File: config.mk
export PLATFORM = asap7
export DESIGN_NAME = control_unit_seq
export DESIGN_NICKNAME = d
export VERILOG_FILES = /design/src/rtl/control_unit_seq.sv
export SDC_FILE = /design/constraint.sdc
export NUM_CORES = 1
export LEC_CHECK = 0
export BUFFER_PORTS_ARGS = -buffer_cell BUFx3_ASAP7_75t_R
export CAP_MARGIN = 20
export CORE_MARGIN = 1
export CORE_UTILIZATION = 51
export CORNER = BC
export CTS_BUF_LIST = BUFx16f_ASAP7_75t_R
export CTS_CLUSTER_DIAMETER = 5
export DETAILED_ROUTE_END_ITERATION = 8
export PLACE_DENSITY_LB_ADDON = 0.08
export SYNTH_ARGS = -nofsm -noshare
export SYNTH_HDL_FRONTEND = slang
export SYNTH_SLANG_ARGS = --single-unit
File: constraint.sdc
# times in ps, capacitances in fF
create_clock -name Clock -period 240 [get_ports Clock]
set_input_delay 0 -clock Clock [delete_from_list [all_inputs] [get_ports Clock]]
set_output_delay 0 -clock Clock [all_outputs]
set_load 3 [all_outputs]
File: src/rtl/control_unit_seq.sv
// Hardwired Moore sequencer for the 32-bit bus datapath: fetch T0-T2, DECODE, execute T3-T6.
// Latency: one control step per Clock; strobes are registered and take effect the cycle the state is entered.
// Backpressure: Stop parks the machine in HOLD only when T0 would be entered; HALT is left only by Reset_n.
module control_unit_seq #(
  parameter int OPW   = 5,
  parameter int RSELW = 4
) (
  input  logic             Clock,
  input  logic             Reset_n,
  input  logic [31:0]      IR,
  input  logic             Stop,
  output logic             PCout,
  output logic             MARin,
  output logic             IncPC,
  output logic             PCin,
  output logic             Read,
  output logic             MDRin,
  output logic             MDRout,
  output logic             IRin,
  output logic             Yin,
  output logic             Zin,
  output logic             ZLOout,
  output logic             ZHIout,
  output logic             HIin,
  output logic             LOin,
  output logic             HIout,
  output logic             LOout,
  output logic             Cout,
  output logic             Rout,
  output logic [RSELW-1:0] rout_sel,
  output logic             Rin,
  output logic [RSELW-1:0] rin_sel,
  output logic [OPW-1:0]   alu_op,
  output logic             Run,
  output logic             illegal_op,
  output logic [4:0]       state
);

  typedef enum logic [4:0] {
    S_RESET = 5'd0,
    S_T0    = 5'd1,
    S_T1    = 5'd2,
    S_T2    = 5'd3,
    S_DEC   = 5'd4,
    S_T3    = 5'd5,
    S_T4    = 5'd6,
    S_T5    = 5'd7,
    S_T6    = 5'd8,
    S_HOLD  = 5'd9,
    S_HALT  = 5'd10
  } state_t;

  // Instruction classes sharing one execute step pattern.
  typedef enum logic [2:0] {
    K_R, K_IMM, K_MD, K_UN, K_MF, K_NOP, K_HALT, K_ILL
  } klass_t;

  typedef struct packed {
    logic             pc_out;
    logic             mar_in;
    logic             inc_pc;
    logic             pc_in;
    logic             read;
    logic             mdr_in;
    logic             mdr_out;
    logic             ir_in;
    logic             y_in;
    logic             z_in;
    logic             zlo_out;
    logic             zhi_out;
    logic             hi_in;
    logic             lo_in;
    logic             hi_out;
    logic             lo_out;
    logic             c_out;
    logic             r_out;
    logic [RSELW-1:0] rout_sel;
    logic             r_in;
    logic [RSELW-1:0] rin_sel;
    logic [OPW-1:0]   alu_op;
    logic             run;
  } ctl_t;

  state_t           cur;
  state_t           nxt;
  ctl_t             ctl;
  klass_t           klass;
  logic [OPW-1:0]   op;
  logic [RSELW-1:0] ra;
  logic [RSELW-1:0] rb;
  logic [RSELW-1:0] rc;
  logic             ir_unused;

  assign op        = IR[31 -: OPW];
  assign ra        = IR[26 -: RSELW];
  assign rb        = IR[22 -: RSELW];
  assign rc        = IR[18 -: RSELW];
  assign ir_unused = ^IR[14:0];

  function automatic klass_t classify(input logic [OPW-1:0] o);
    if (o inside {[5'd3:5'd11]})       return K_R;
    if (o inside {[5'd12:5'd14]})      return K_IMM;
    if (o inside {5'd15, 5'd16})       return K_MD;
    if (o inside {5'd17, 5'd18})       return K_UN;
    if (o inside {5'd24, 5'd25})       return K_MF;
    if (o == 5'd26)                    return K_NOP;
    if (o == 5'd27)                    return K_HALT;
    return K_ILL;
  endfunction

  // Strobe set for a given step; only one bus source is ever driven per step.
  function automatic ctl_t ctl_for(input state_t s, input klass_t k, input logic [OPW-1:0] o,
                                   input logic [RSELW-1:0] a, input logic [RSELW-1:0] b,
                                   input logic [RSELW-1:0] cs);
    ctl_t c;
    c = '0;
    case (s)
      S_T0: begin
        c.run = 1'b1; c.pc_out = 1'b1; c.mar_in = 1'b1; c.inc_pc = 1'b1; c.z_in = 1'b1;
      end
      S_T1: begin
        c.run = 1'b1; c.zlo_out = 1'b1; c.pc_in = 1'b1; c.read = 1'b1; c.mdr_in = 1'b1;
      end
      S_T2: begin
        c.run = 1'b1; c.mdr_out = 1'b1; c.ir_in = 1'b1;
      end
      S_DEC: c.run = 1'b1;
      S_T3: begin
        c.run = 1'b1;
        case (k)
          K_R, K_IMM: begin c.r_out = 1'b1; c.rout_sel = b; c.y_in = 1'b1; end
          K_MD:       begin c.r_out = 1'b1; c.rout_sel = a; c.y_in = 1'b1; end
          K_UN:       begin c.r_out = 1'b1; c.rout_sel = b; c.z_in = 1'b1; c.alu_op = o; end
          K_MF: begin
            // mfhi is 11000, mflo is 11001: bit 0 picks the source.
            c.hi_out = ~o[0]; c.lo_out = o[0]; c.r_in = 1'b1; c.rin_sel = a;
          end
          default: ;
        endcase
      end
      S_T4: begin
        c.run = 1'b1;
        case (k)
          K_R:   begin c.r_out = 1'b1; c.rout_sel = cs; c.z_in = 1'b1; c.alu_op = o; end
          K_IMM: begin c.c_out = 1'b1; c.z_in = 1'b1; c.alu_op = o; end
          K_MD:  begin c.r_out = 1'b1; c.rout_sel = b; c.z_in = 1'b1; c.alu_op = o; end
          K_UN:  begin c.zlo_out = 1'b1; c.r_in = 1'b1; c.rin_sel = a; end
          default: ;
        endcase
      end
      S_T5: begin
        c.run = 1'b1;
        case (k)
          K_R, K_IMM: begin c.zlo_out = 1'b1; c.r_in = 1'b1; c.rin_sel = a; end
          K_MD:       begin c.zlo_out = 1'b1; c.lo_in = 1'b1; end
          default: ;
        endcase
      end
      S_T6: begin
        c.run = 1'b1; c.zhi_out = 1'b1; c.hi_in = 1'b1;
      end
      default: ;
    endcase
    return c;
  endfunction

  assign klass = classify(op);

  // Step sequencing; every path that would land in T0 diverts to HOLD while Stop is high.
  always_comb begin
    state_t entry;
    entry = Stop ? S_HOLD : S_T0;
    nxt   = cur;
    case (cur)
      S_RESET: nxt = entry;
      S_T0:    nxt = S_T1;
      S_T1:    nxt = S_T2;
      S_T2:    nxt = S_DEC;
      S_DEC: begin
        case (klass)
          K_NOP, K_ILL: nxt = entry;
          K_HALT:       nxt = S_HALT;
          default:      nxt = S_T3;
        endcase
      end
      S_T3:    nxt = (klass == K_MF) ? entry : S_T4;
      S_T4:    nxt = (klass == K_UN) ? entry : S_T5;
      S_T5:    nxt = (klass == K_MD) ? S_T6 : entry;
      S_T6:    nxt = entry;
      S_HOLD:  nxt = Stop ? S_HOLD : S_T0;
      S_HALT:  nxt = S_HALT;
      default: nxt = S_RESET;
    endcase
  end

  // State and registered strobes; reset clears both without waiting for a clock edge.
  always_ff @(posedge Clock or negedge Reset_n) begin
    if (!Reset_n) begin
      cur <= S_RESET;
      ctl <= '0;
    end else begin
      cur <= nxt;
      ctl <= ctl_for(nxt, klass, op, ra, rb, rc);
    end
  end

  // IR is only loaded on the T2->DECODE edge, so the illegal flag must look at IR during DECODE itself.
  assign illegal_op = (cur == S_DEC) && (klass == K_ILL);

  assign PCout    = ctl.pc_out;
  assign MARin    = ctl.mar_in;
  assign IncPC    = ctl.inc_pc;
  assign PCin     = ctl.pc_in;
  assign Read     = ctl.read;
  assign MDRin    = ctl.mdr_in;
  assign MDRout   = ctl.mdr_out;
  assign IRin     = ctl.ir_in;
  assign Yin      = ctl.y_in;
  assign Zin      = ctl.z_in;
  assign ZLOout   = ctl.zlo_out;
  assign ZHIout   = ctl.zhi_out;
  assign HIin     = ctl.hi_in;
  assign LOin     = ctl.lo_in;
  assign HIout    = ctl.hi_out;
  assign LOout    = ctl.lo_out;
  assign Cout     = ctl.c_out;
  assign Rout     = ctl.r_out;
  assign rout_sel = ctl.rout_sel;
  assign Rin      = ctl.r_in;
  assign rin_sel  = ctl.rin_sel;
  assign alu_op   = ctl.alu_op;
  assign Run      = ctl.run;
  assign state    = cur;

endmodule

* Word-level counts from Yosys, hierarchy flattened
Cells that the tools add are included.
** Storage, ports and cells
- Bits in registers :: 38
- Output and inout bits :: 39
** Operators by class
- Order comparisons :: 4
- Equal/unequal tests :: 33
- Multiplexer cells :: 77
- Bitwise operators :: 1
- Reductions and logical operators :: 14
** Operator list (number)
- 3-bit two-way mux :: 19
- 5-bit case mux with 9 select lines :: 1
- 5-bit by 3-bit == test with 1-bit output (second input constant) :: 8
- 5-bit two-way mux :: 8
- 5-bit case mux with 2 select lines :: 4
- 1-bit two-way mux :: 36
- 5-bit == test (second input constant) :: 7
- 5-bit by 4-bit == test with 1-bit output (second input constant) :: 5
- 5-bit by 2-bit == test with 1-bit output (second input constant) :: 4
- 5-bit case mux with 3 select lines :: 1
- 3-bit == test (second input constant) :: 4
- 5-bit by 1-bit == test with 1-bit output (second input constant) :: 2
- 5-bit by 4-bit less-or-equal comparator with 1-bit output (second input constant) :: 2
- 3-bit OR reduction :: 3
- 2-bit two-way mux :: 4
- 4-bit case mux with 2 select lines :: 1
- 8-bit OR reduction :: 1
- 3-bit by 2-bit == test with 1-bit output (second input constant) :: 2
- 1-bit case mux with 3 select lines :: 2
- 2-bit nonzero test :: 3
- 5-bit by 2-bit greater-or-equal comparator with 1-bit output (second input constant) :: 1
- 5-bit by 4-bit greater-or-equal comparator with 1-bit output (second input constant) :: 1
- 5-bit logical NOT :: 1
- 4-bit two-way mux :: 1
- other kinds (5) :: 8

* Longest topological paths before layout
Gate-level depths: netlist of the first run.
- Depth in word-level cells :: 38
- Mapped depth :: 8
- Gate-level depth less buffers :: 7

* Worst setup path after synthesis of the first run
Ideal clock, no wire load.
- Kind :: flip-flop to flip-flop
- Start point :: register cur[2] (netlist: state[2])
- End point :: register ctl (netlist bit Zin)
- Arrival time :: 189.9 ps
- Slack :: 35.5 ps
- Cell stages (with the launch flop) :: 9
- Clock period less this slack :: 204.5 ps
- Cells stage by stage :: DFFASRHQNx1 INVx4 AND4x1 BUFx6f AO32x1 AOI211x1 INVx3 AND3x1 AO21x2
** On the way
- Longest elaborated chain between the ends :: 5
- Elaborated cells on any way between the ends :: 17
- Those cells by class :: eq/ne (13); mux (2); reduce/logical (2)
** RTL lines
- from (decl) :: RTL line 84 : state_t cur;
- from (signal assigned) :: RTL line 202 : cur <= nxt;
- 5-bit by 4-bit == test with 1-bit output or 5-bit logical NOT (tied branches) :: RTL line 174 : case (cur)
- 3-bit OR reduction (no source line)
- 5-bit case mux with 9 select lines (*) :: RTL line 174
- via nxt[0] :: RTL line 85 : state_t nxt;
- 5-bit by 3-bit == test with 1-bit output or 5-bit by 1-bit == test with 1-bit output (tied branches) :: RTL line 117 : case (s)
- 1-bit case mux with 3 select lines (*) :: RTL line 117
- to (signal assigned) :: RTL line 203 : ctl <= ctl_for(nxt, klass, op, ra, rb, rc);
- to (decl) :: RTL line 86 : ctl_t ctl;
Mark *: on every way through the listed nets, which the timed path passes. The rest lies on a longest branch.

* Worst setup path in the final report of the first run
- Start point :: register cur[0] (netlist: state[0])
- End point :: register ctl (netlist bit rin_sel[3])
** On the way
- Longest elaborated chain between the ends :: 5
- Elaborated cells on any way between the ends :: 17
- Those cells by class :: eq/ne (13); mux (2); reduce/logical (2)
** RTL lines (RTL line)
- 5-bit by 4-bit == test with 1-bit output or 5-bit logical NOT (tied branches) :: 174
- 3-bit OR reduction (no source line)
- 5-bit case mux with 9 select lines (*) :: 174
- 5-bit by 3-bit == test with 1-bit output :: 117
- 5-bit case mux with 3 select lines (*) :: 117
Mark *: on every way between the ends. The rest lies on a longest branch, timed or not.

==> results of run 1 <==
==> Yosys cell counts <==
master       number  area share
AO221x1           3       0.016
AOI21x1           1      0.0044
AND3x1           10       0.033
OAI21x1           1      0.0044
AOI22x1           1      0.0054
NAND2x1           5       0.016
OA211x2           1      0.0044
AO32x1            2      0.0087
XNOR2x2           2       0.012
INVx3             1      0.0027
AOI221x1          1      0.0076
AND3x2            1      0.0038
AO21x2            1      0.0038
BUFx6f            6       0.033
OR3x1             2      0.0065
AO22x1           16       0.078
INVx2             6       0.013
AND4x1            6       0.023
OR5x1             1      0.0044
AO21x1            6       0.020
NOR2x1            4       0.013
OR4x1             4       0.015
TIELOx1           1      0.0016
INVx4             2      0.0065
TIEHIx1           1      0.0016
AO31x2            1      0.0087
OA21x2            1      0.0038
INVx1            31       0.051
BUFx2             8       0.022
BUFx3             2      0.0065
DFFASRHQNx1      31        0.44
NOR3x1            2       0.012
AND2x2           17       0.055
AOI211x1          2       0.013
XOR2x2            1      0.0060
OR2x2             4       0.013
AND2x4            4       0.022
AO33x2            2       0.011
==> what timing repair did <==
action	CTS	global route
hold endpoints to repair	47	0
hold buffers	29	0
setup buffers	0	0
resized for setup	0	0
==> worst reg2reg max path: stages, from the launching register on <==
cell and delay [ps]:
DFFASRHQNx1 54, INVx2 22, AND2x2 25, AND3x2 31, AO22x1 18, AO21x1 26
AND2x4 21
==> report_power, final <==
| group | switching [mW] | leakage, nW | internal (mW) |
|---|---|---|---|
| clock | 0.0828 | 1.70 | 0.192 |
| sequential | 0.0237 | 3.20 | 0.186 |
| combinational | 0.218 | 14.8 | 0.198 |
| total | 0.324 | 19.7 | 0.576 |
==> metal layers <==
layer  GRT usage  up-vias  share of wire  wire length (um)
M1             -      818              -                 -
M3         0.144      117           0.49               246
M2         0.156     1067           0.35               177
M6             0        0              0                 0
M7             0        -              0                 0
M5        0.0365        2          0.067                34
M4        0.0288       45          0.097                49
==> kinds of logic after synthesis <==
logic type	after synthesis	synth area share
and+or+nand+nor	60	0.217
buffers and inverters	56	0.134
AOI/OAI and AO/OA	39	0.189
DFF	31	0.439
xor gates and xnor gates	3	0.0180
other	2	0.00326
==> final cells by class <==
| type | instances | area share |
|---|---|---|
| Sequential cell | 31 | 0.317 |
| Multi-Input combinational cell | 102 | 0.306 |
| Timing Repair Buffer | 89 | 0.198 |
| Inverter | 40 | 0.0527 |
| Clock buffer | 5 | 0.0432 |
| Tap cell | 52 | 0.0409 |
| Tie cell | 32 | 0.0377 |
| Clock inverter | 3 | 0.00393 |
==> sequential cells by signal (all words and copies together) (netlist names), 4 cells and up <==
| register | count |
|---|---|
| alu_op | 5 |
| rin_sel | 4 |
| state | 4 |
| rout_sel | 4 |
==> worst max-delay path by stage <==
| stage | startpoint | end | slack [ps] |
|---|---|---|---|
| 3_5_place_dp | state[2] | Run | 32 |
| 3_3_place_gp | state[2] | Run | 32 |
| 5_1_grt | state[0] | rin_sel[0] | 24 |
| 6_report | state[0] | rin_sel[3] | 28 |
| 4_1_cts | state[0] | rin_sel[0] | 31 |
| 2_1_floorplan | state[2] | Zin | 35 |
==> through the flow <==
stage | hold slack, ps | util
2_1_floorplan | -16.9 | -
3_3_place_gp | 8.97 | 0.659
3_5_place_dp | 9.77 | 0.659
4_1_cts | 2.65 | 0.736
5_1_grt | 3.06 | 0.736
6_report | 2.71 | 0.736
==> summary.md, run 1 <==
| Metric | Value |
|---|---|
| Slowest CP cell | `DFFASRHQNx1` |
| Share of layout cells above drive strength 1 | `0.460` |
| # port buffers | `57` |
| Filler instances | `273` |
| First-pass GRT wire length | `between 800 and 900 um` |
| Fin. Hold Viols | `0` |
| CTS buffer count | `5` |
| Die area | `roughly 86 um2` |
| Path depth of the worst reg2reg path | `6` |
| Syn Inst Count | `191` |
| Critical-path maximum fanout | `8` |
| Dpl ws | `32.3 ps` |
| Seq cells post-synth | `31` |
| DP Area | `33.2 um2` |
| Max Transition Viols Final | `0` |
| Arrival @ worst endpoint | `228 ps` |
| Clk slew on worst S/H paths | `8 ps` |
| Buf/Inv on CP | `1` |
| Ports | `74` |
| CP Class | `reg -> reg` |
| Crit end category | `flip-flop` |
| Worst Hold Endpoint | `state[3]` |
| P per Cell Area | `24300 mW/mm2` |
| Skew final | `between 1.5 and 2 ps` |
| Worst hold-check path type | `in -> reg` |
| H-tree lvl count | `2` |
| Multi-input combinational cell area | `11.4 um2` |
| Die height | `9.25 um` |
| First-pass DRT Iterations | `3` |
| R2r setup slk | `28 ps` |
| RSZ-0062 raised after global routing | `no` |
| Status | `completed` |
| Max rail drop VDD | `0.00689 V` |
| Period utilization | `0.883` |
| Rows | `26` |
| Yosys cell types | `38` |
| Worst R2R Start | `state[0]` |
| Commonest non-fill, non-tap cell in the layout | `BUFx3` |
| Deepest clock path buffer count | `2` |
| Worst skew pair latency | `31 ps` |
| Die X | `9.25 um` |
| Core Box Area | `about 50 um2` |
| Initial cell density of the core | `0.532` |
| Placer congestion estimate | `between 0.5 and 0.6` |
| Min-delay src | `Stop` |
| Cells after DPL | `317` |
| Setup crit start kind | `flip-flop` |
| Wire per inst | `1.43 um` |
| Syn_area_per_cell | `roughly 0.14 um2` |
| Storage cell area | `11.8 um2` |
| Hold path cells | `4` |
| Area Growth Syn to Fin | `38.5%` |
| Antenna-violating nets left | `0` |
| P_leak | `19.7 nW` |
| CP max stage delay | `54 ps` |
| Remaining Overflow, GRT | `0` |
| Vias per cell | `5.79` |
| Max-Cap Viols | `0` |
| Cell Chain, Critical Path | `INVx2 > AND2x2 > AND3x2 > AO22x1 > AO21x1 > AND2x4` |
| 1st-iter DRT viols | `33` |
| Slew margin rel. | `0.681` |
| CTS sink cnt | `31` |
| Final setup viols | `0` |
| ANT cells | `0` |
| Post-route cell area | `37.1 um2` |
| Setup TNS | `0 ps` |
| Final std cells w/o fill | `354` |
| Vias | `just over 2000` |
| Fin nets | `336` |
| DRC violations left | `0` |
| Dpl hpwl | `around 390 um` |
| Largest net degree at the start of global routing | `32` |
| Root Driver | `BUFx16f` |
| Drt total wl | `507 um` |
| Vias in the first global route | `1906` |
| Slew @ Worst Pin | `~100 ps` |
| Total power draw | `between 0.8 and 0.9 mW` |
| Top Family by Delay on Critical Path | `simple AND/OR/NAND/NOR gates` |
| CP Depth | `6` |
| FF-to-FF End | `rin_sel[3]` |
| Total Routing Usage GR | `0.0741` |
| Most frequent cells in the layout | `BUFx3, INVx1, DFFASRHQNx1, TIEHIx1, BUFx2` |
| CTS tree | `built` |
| Critical Path RT | `256 ps` |
| Post-layout min period | `212 ps` |
| F_max | `4720 MHz` |
| Synth warn | `1` |
| Final WS setup | `28.2 ps` |
| Synthesized area | `26.8 um2` |
| Seq/Total Area, Yosys | `0.439` |
Power figures use the tool's default switching activity.
==> inputs of run 2 (changes only) <==
--- a/config.mk
+++ b/config.mk
@@ -8,7 +8,7 @@
 export BUFFER_PORTS_ARGS = -buffer_cell BUFx3_ASAP7_75t_R
 export CAP_MARGIN = 20
 export CORE_MARGIN = 1
-export CORE_UTILIZATION = 51
+export CORE_UTILIZATION = 50
 export CORNER = BC
 export CTS_BUF_LIST = BUFx16f_ASAP7_75t_R
 export CTS_CLUSTER_DIAMETER = 5
==> summary.md, run 2 (synthesized netlist as in run 1, its figures left out) <==
| Metric | Value |
|---|---|
| Cts repair resizes | `0 (unchanged)` |
| Worst R2R Start | `state[0]` |
| Vias in the first global route | `1891 (-0.79%)` |
| Critical-path maximum fanout | `8 (unchanged)` |
| Drt total wl | `526 um (+3.7%)` |
| Core Box Area | `51.2 um2 (+1.5%)` |
| FF-to-FF End | `rin_sel[2]` |
| Largest net degree at the start of global routing | `32 (unchanged)` |
| CTS sink cnt | `31 (unchanged)` |
| Crit end category | `flip-flop` |
| Commonest non-fill, non-tap cell in the layout | `BUFx3` |
| Dpl hpwl | `391 um (+0.51%)` |
| Most frequent cells in the layout | `BUFx3, DFFASRHQNx1, TIEHIx1, INVx1, BUFx2` |
| First-pass GRT wire length | `843 um (+0.72%)` |
| Vias | `2075 (+1.3%)` |
| Clk slew on worst S/H paths | `8 ps (about the same)` |
| Hold-fix buffers at CTS | `29 (unchanged)` |
| CP max stage delay | `55 ps (about the same)` |
| ANT cells | `0 (unchanged)` |
| Status | `completed` |
| Filler instances | `267 (-2.2%)` |
| Max-Cap Viols | `0 (unchanged)` |
| Ports | `74 (unchanged)` |
| RSZ-0062 raised after global routing | `no` |
| Total power draw | `0.912 mW (+1.3%)` |
| Setup TNS | `0 ps (unchanged)` |
| Slew @ Worst Pin | `101 ps (-0.883 ps)` |
| DRC violations left | `0 (unchanged)` |
| Fin. Hold Viols | `0 (unchanged)` |
| First-pass DRT Iterations | `3 (unchanged)` |
| Cell Chain, Critical Path | `INVx2 > AND2x2 > AND3x2 > AO22x1 > AO21x1 > AND2x4` |
| R2r setup slk | `26 ps (-2 ps)` |
| Critical Path RT | `257 ps (about the same)` |
| Worst hold-check path type | `in -> reg` |
| CTS tree | `built` |
| Antenna-violating nets left | `0 (unchanged)` |
| Wire per inst | `1.48 um (+3.5%)` |
| Final std cells w/o fill | `355 (+0.28%)` |
| Arrival @ worst endpoint | `231 ps (+3 ps)` |
| 1st-iter DRT viols | `29 (-12%)` |
| Die area | `86.9 um2 (+1.6%)` |
| Period utilization | `0.892 (+0.00908)` |
| Final setup viols | `0 (unchanged)` |
| Die height | `9.32 um (+0.78%)` |
| Die X | `9.32 um (+0.78%)` |
| Worst Setup SP | `state[0]` |
| P per Cell Area | `24500 mW/mm2 (+0.95%)` |
| P_leak | `19.9 nW (+0.75%)` |
| Setup repair bufs after CTS | `0 (unchanged)` |
| Max rail drop VDD | `0.00766 V (+11%)` |
| Vias per cell | `5.85 (+0.98%)` |
| End of the critical path | `rin_sel[2]` |
| CTS buffer count | `5 (unchanged)` |
| CP Class | `reg -> reg` |
| Setup crit start kind | `flip-flop` |
| Area Growth Syn to Fin | `39.0%` |
| Cells after DPL | `318 (+0.32%)` |
| Slew margin rel. | `0.684 (+0.00276)` |
| H-tree lvl count | `2 (unchanged)` |
| Share of layout cells above drive strength 1 | `0.469 (+0.00838)` |
| Max reg flops | `5 (unchanged)` |
| Slowest CP cell | `DFFASRHQNx1` |
| Max Transition Viols Final | `0 (unchanged)` |
| Path depth of the worst reg2reg path | `6 (unchanged)` |
| Fin nets | `337 (+0.30%)` |
| Post-layout min period | `214 ps (+2.18 ps)` |
| Initial cell density of the core | `0.524 (-0.00787)` |
| F_max | `4670 MHz (-1.0%)` |
| # port buffers | `57 (unchanged)` |
| Remaining Overflow, GRT | `0 (unchanged)` |
| Placer congestion estimate | `0.509 (-0.33%)` |
| Rows | `26 (unchanged)` |
| Skew final | `2.54 ps (+0.736 ps)` |
| Total Routing Usage GR | `0.0749 (+0.000841)` |
| Deepest clock path buffer count | `2 (unchanged)` |
| Root Driver | `BUFx16f` |
| Worst skew pair latency | `31 ps (about the same)` |
run 2: changes by cell type in the layout (fill, tap and decap cells not counted):
cell,previous run,this run
BUFx3,60,61
INVx1,33,31
INVx3,1,2
INVx2,7,8
run 2: cell type report:
class                      count  area [um2]  area share
sequential                    31        11.8       0.316
multi-input combinational    102        11.4       0.305
timing repair buffer          90        7.45       0.200
inverter                      40        1.95      0.0525
clock buffer                   5        1.60      0.0431
tap                           52        1.52      0.0407
tie                           32        1.40      0.0376
clock inverter                 3       0.190     0.00509
run 2: worst min path at each step:
stage	from	to	slack, ps	depth (start not counted)
after CTS	Stop	state[3]	2	4
after floorplan	Reset_n	Cout	-17	0
final	Stop	state[3]	3	4
after global placement	Reset_n	Cout	9	1
after detailed placement	Reset_n	Cout	10	1
after global routing	Stop	state[3]	3	4
run 2: where the power goes:
group          total (mW)  switching, mW  internal, mW  leakage (nW)
combinational       0.422          0.221         0.201          14.9
sequential          0.209         0.0234         0.186          3.20
clock               0.280         0.0868         0.194          1.74
total               0.912          0.331         0.580          19.9
run 2: per-stage QoR:
step / cell area [um2] / hold WS, ps / utilization / setup WS [ps]
CTS: 37.2 / 1.68 / 0.728 / 30.0
floorplan: 28.1 / -16.9 / - / 35.5
global placement: 33.3 / 8.55 / 0.651 / 30.7
finish: 37.2 / 2.83 / 0.728 / 26.0
detailed placement: 33.3 / 9.64 / 0.651 / 31.9
global route: 37.2 / 3.32 / 0.728 / 21.8
run 2: worst max-delay path, delay by kind of cell, from the launching register on:
kind	cells	cell delay, ps
and+or+nand+nor	3	76
DFF	1	55
AOI/OAI and AO/OA	2	44
buffers and inverters	1	22
run 2: per-layer routing:
layer  GRT usage  wire, um  vias to the layer above
M7             0         0                        -
M6             0         0                        0
M5        0.0382        36                        0
M4        0.0277        60                       35
M3         0.151       255                      148
M2         0.151       173                     1072
M1             -         -                      820
==> inputs of run 3 (changes only) <==
--- a/config.mk
+++ b/config.mk
@@ -5,8 +5,9 @@
 export SDC_FILE = /design/constraint.sdc
 export NUM_CORES = 1
 export LEC_CHECK = 0
-export BUFFER_PORTS_ARGS = -buffer_cell BUFx3_ASAP7_75t_R
+export BUFFER_PORTS_ARGS = -buffer_cell BUFx2_ASAP7_75t_R
 export CAP_MARGIN = 20
+export CORE_ASPECT_RATIO = 1.4
 export CORE_MARGIN = 1
 export CORE_UTILIZATION = 50
 export CORNER = BC
==> summary.md, run 3 (synthesized netlist as in run 1, its figures left out) <==
| Metric | Value |
|---|---|
| Status | `completed` |
| H-tree lvl count | `2 (unchanged)` |
| Hold path cells | `2 (-2)` |
| Most frequent cells in the layout | `BUFx2, DFFASRHQNx1, TIEHIx1, INVx1, AND2x2` |
| Worst skew pair latency | `30 ps (about the same)` |
| Clk slew on worst S/H paths | `7 ps (about the same)` |
| P per Cell Area | `24300 mW/mm2 (-0.83%)` |
| Post-route cell area | `36.5 um2 (-1.9%)` |
| Core Box Area | `51.5 um2 (+0.68%)` |
| Ports | `74 (unchanged)` |
| Setup crit start kind | `flip-flop` |
| Final WS setup | `28.4 ps (+2.38 ps)` |
| Vias per cell | `5.61 (-4.0%)` |
| Slowest CP cell | `DFFASRHQNx1` |
| Slew @ Worst Pin | `63.8 ps (-37.4 ps)` |
| Cell Chain, Critical Path | `INVx4 > AND2x2 > AND3x2 > AO22x1 > AO21x1 > AND2x4` |
| Share of layout cells above drive strength 1 | `0.465 (-0.00353)` |
| Rows | `31 (+19%)` |
| Vias | `2037 (-1.8%)` |
| Critical Path RT | `256 ps (about the same)` |
| Max Transition Viols Final | `0 (unchanged)` |
| RSZ-0062 raised after global routing | `no` |
| DP Area | `32.7 um2 (-1.9%)` |
| CP Class | `reg -> reg` |
| Deepest clock path buffer count | `2 (unchanged)` |
| Path depth of the worst reg2reg path | `6 (unchanged)` |
| Arrival @ worst endpoint | `228 ps (-3 ps)` |
| CTS buffer count | `5 (unchanged)` |
| Remaining Overflow, GRT | `0 (unchanged)` |
| CP max stage delay | `61 ps (+6 ps)` |
| Worst R2R Start | `state[2]` |
| Filler instances | `305 (+14%)` |
| Commonest non-fill, non-tap cell in the layout | `BUFx2` |
| Die height | `10.7 um (+14%)` |
| Dpl ws | `32.2 ps (+0.307 ps)` |
| Final setup viols | `0 (unchanged)` |
| FF-to-FF End | `rin_sel[1]` |
| Routed wl M3 | `286 um (+12%)` |
| Hold-fix buffers at CTS | `28 (-3.4%)` |
| Wire per inst | `1.46 um (-1.6%)` |
| M2 WL | `163 um (-5.8%)` |
| Min-delay src | `IR[29]` |
| F_max | `4730 MHz (+1.1%)` |
| CTS tree | `built` |
| Largest net degree at the start of global routing | `20 (-38%)` |
| Fin nets | `335 (-0.59%)` |
| Dpl hpwl | `390 um (-0.28%)` |
| Die X | `8.19 um (-12%)` |
| Slew margin rel. | `0.801 (+0.117)` |
| Vias in the first global route | `2037 (+7.7%)` |
| Post-layout min period | `212 ps (-2.38 ps)` |
| DRC violations left | `0 (unchanged)` |
| Initial cell density of the core | `0.520 (-0.00356)` |
| Total Routing Usage GR | `0.0782 (+0.00325)` |
| 1st-iter DRT viols | `53 (+83%)` |
| Drt total wl | `529 um (+0.57%)` |
| Period utilization | `0.882 (-0.00992)` |
| R2r setup slk | `28 ps (+2 ps)` |
| Storage cell area | `11.8 um2 (unchanged)` |
| First-pass GRT wire length | `881 um (+4.5%)` |
| Area Growth Syn to Fin | `36.3%` |
| # port buffers | `57 (unchanged)` |
| ANT cells | `0 (unchanged)` |
| Fin. Hold Viols | `0 (unchanged)` |
| Placer congestion estimate | `0.531 (+4.2%)` |
| Worst Hold Endpoint | `alu_op[2]` |
| Max reg flops | `5 (unchanged)` |
| Skew final | `1.56 ps (-0.977 ps)` |
| Cts repair resizes | `0 (unchanged)` |
| Setup TNS | `0 ps (unchanged)` |
| P_leak | `18.2 nW (-8.6%)` |
| Die area | `87.3 um2 (+0.49%)` |
| Critical-path maximum fanout | `8 (unchanged)` |
| Root Driver | `BUFx16f` |
| Setup repair bufs after CTS | `0 (unchanged)` |
| Antenna-violating nets left | `0 (unchanged)` |
| Crit end category | `flip-flop` |
| Max rail drop VDD | `0.00624 V (-19%)` |
| First-pass DRT Iterations | `4 (+1)` |
| M4 WL | `48 um (-20%)` |
| Worst hold-check path type | `in -> reg` |
| CTS sink cnt | `31 (unchanged)` |
| Multi-input combinational cell area | `11.4 um2 (unchanged)` |
| Max-Cap Viols | `0 (unchanged)` |
run 3: routing by layer:
| layer | part of all wire | track usage |
|---|---|---|
| M7 | 0 | 0 |
| M6 | 0 | 0 |
| M5 | 0.057 | 0.0332 |
| M4 | 0.091 | 0.0284 |
| M3 | 0.54 | 0.178 |
| M2 | 0.31 | 0.141 |
run 3: per-stage QoR:
| stage | util | instances | power, mW | hold WS (ps) |
|---|---|---|---|---|
| final | 0.709 | 363 | 0.887 | 1.37 |
| after CTS | 0.709 | 363 | 0.888 | 0.142 |
| after detailed placement | 0.635 | 327 | 0.596 | 15.4 |
| after floorplan | - | 221 | 0.520 | -16.9 |
| after global routing | 0.709 | 363 | 0.914 | 1.66 |
| after global placement | 0.635 | 327 | 0.595 | 15.8 |
run 3: final cells by class:
type                            instances  area share
Timing Repair Buffer                   88       0.177
Inverter                               40      0.0535
Tap cell                               62      0.0495
Clock buffer                            5      0.0439
Tie cell                               32      0.0383
Clock inverter                          3     0.00519
Multi-Input combinational cell        102       0.311
Sequential cell                        31       0.322
run 3: critical path: cells and delay by family, from the launching register on:
kind | cells | cell delay [ps]
AND/OR/NAND/NOR | 3 | 74
flip-flops | 1 | 61
AO/OA/AOI/OAI | 2 | 44
buffers and inverters | 1 | 15
run 3: worst max-delay path by stage:
stage                   from          to  cells after the start
floorplan           state[2]         Zin                      8
global placement    state[2]         Run                      6
detailed placement  state[2]         Run                      6
CTS                 state[2]         Run                      6
global route        state[2]  rin_sel[3]                      6
finish              state[2]  rin_sel[1]                      6
run 3: where the power goes:
part / total [mW] / internal [mW] / switching, mW
Clock: 0.281 / 0.194 / 0.0869
Combinational: 0.398 / 0.178 / 0.220
Sequential: 0.208 / 0.186 / 0.0226
Total: 0.887 / 0.557 / 0.330
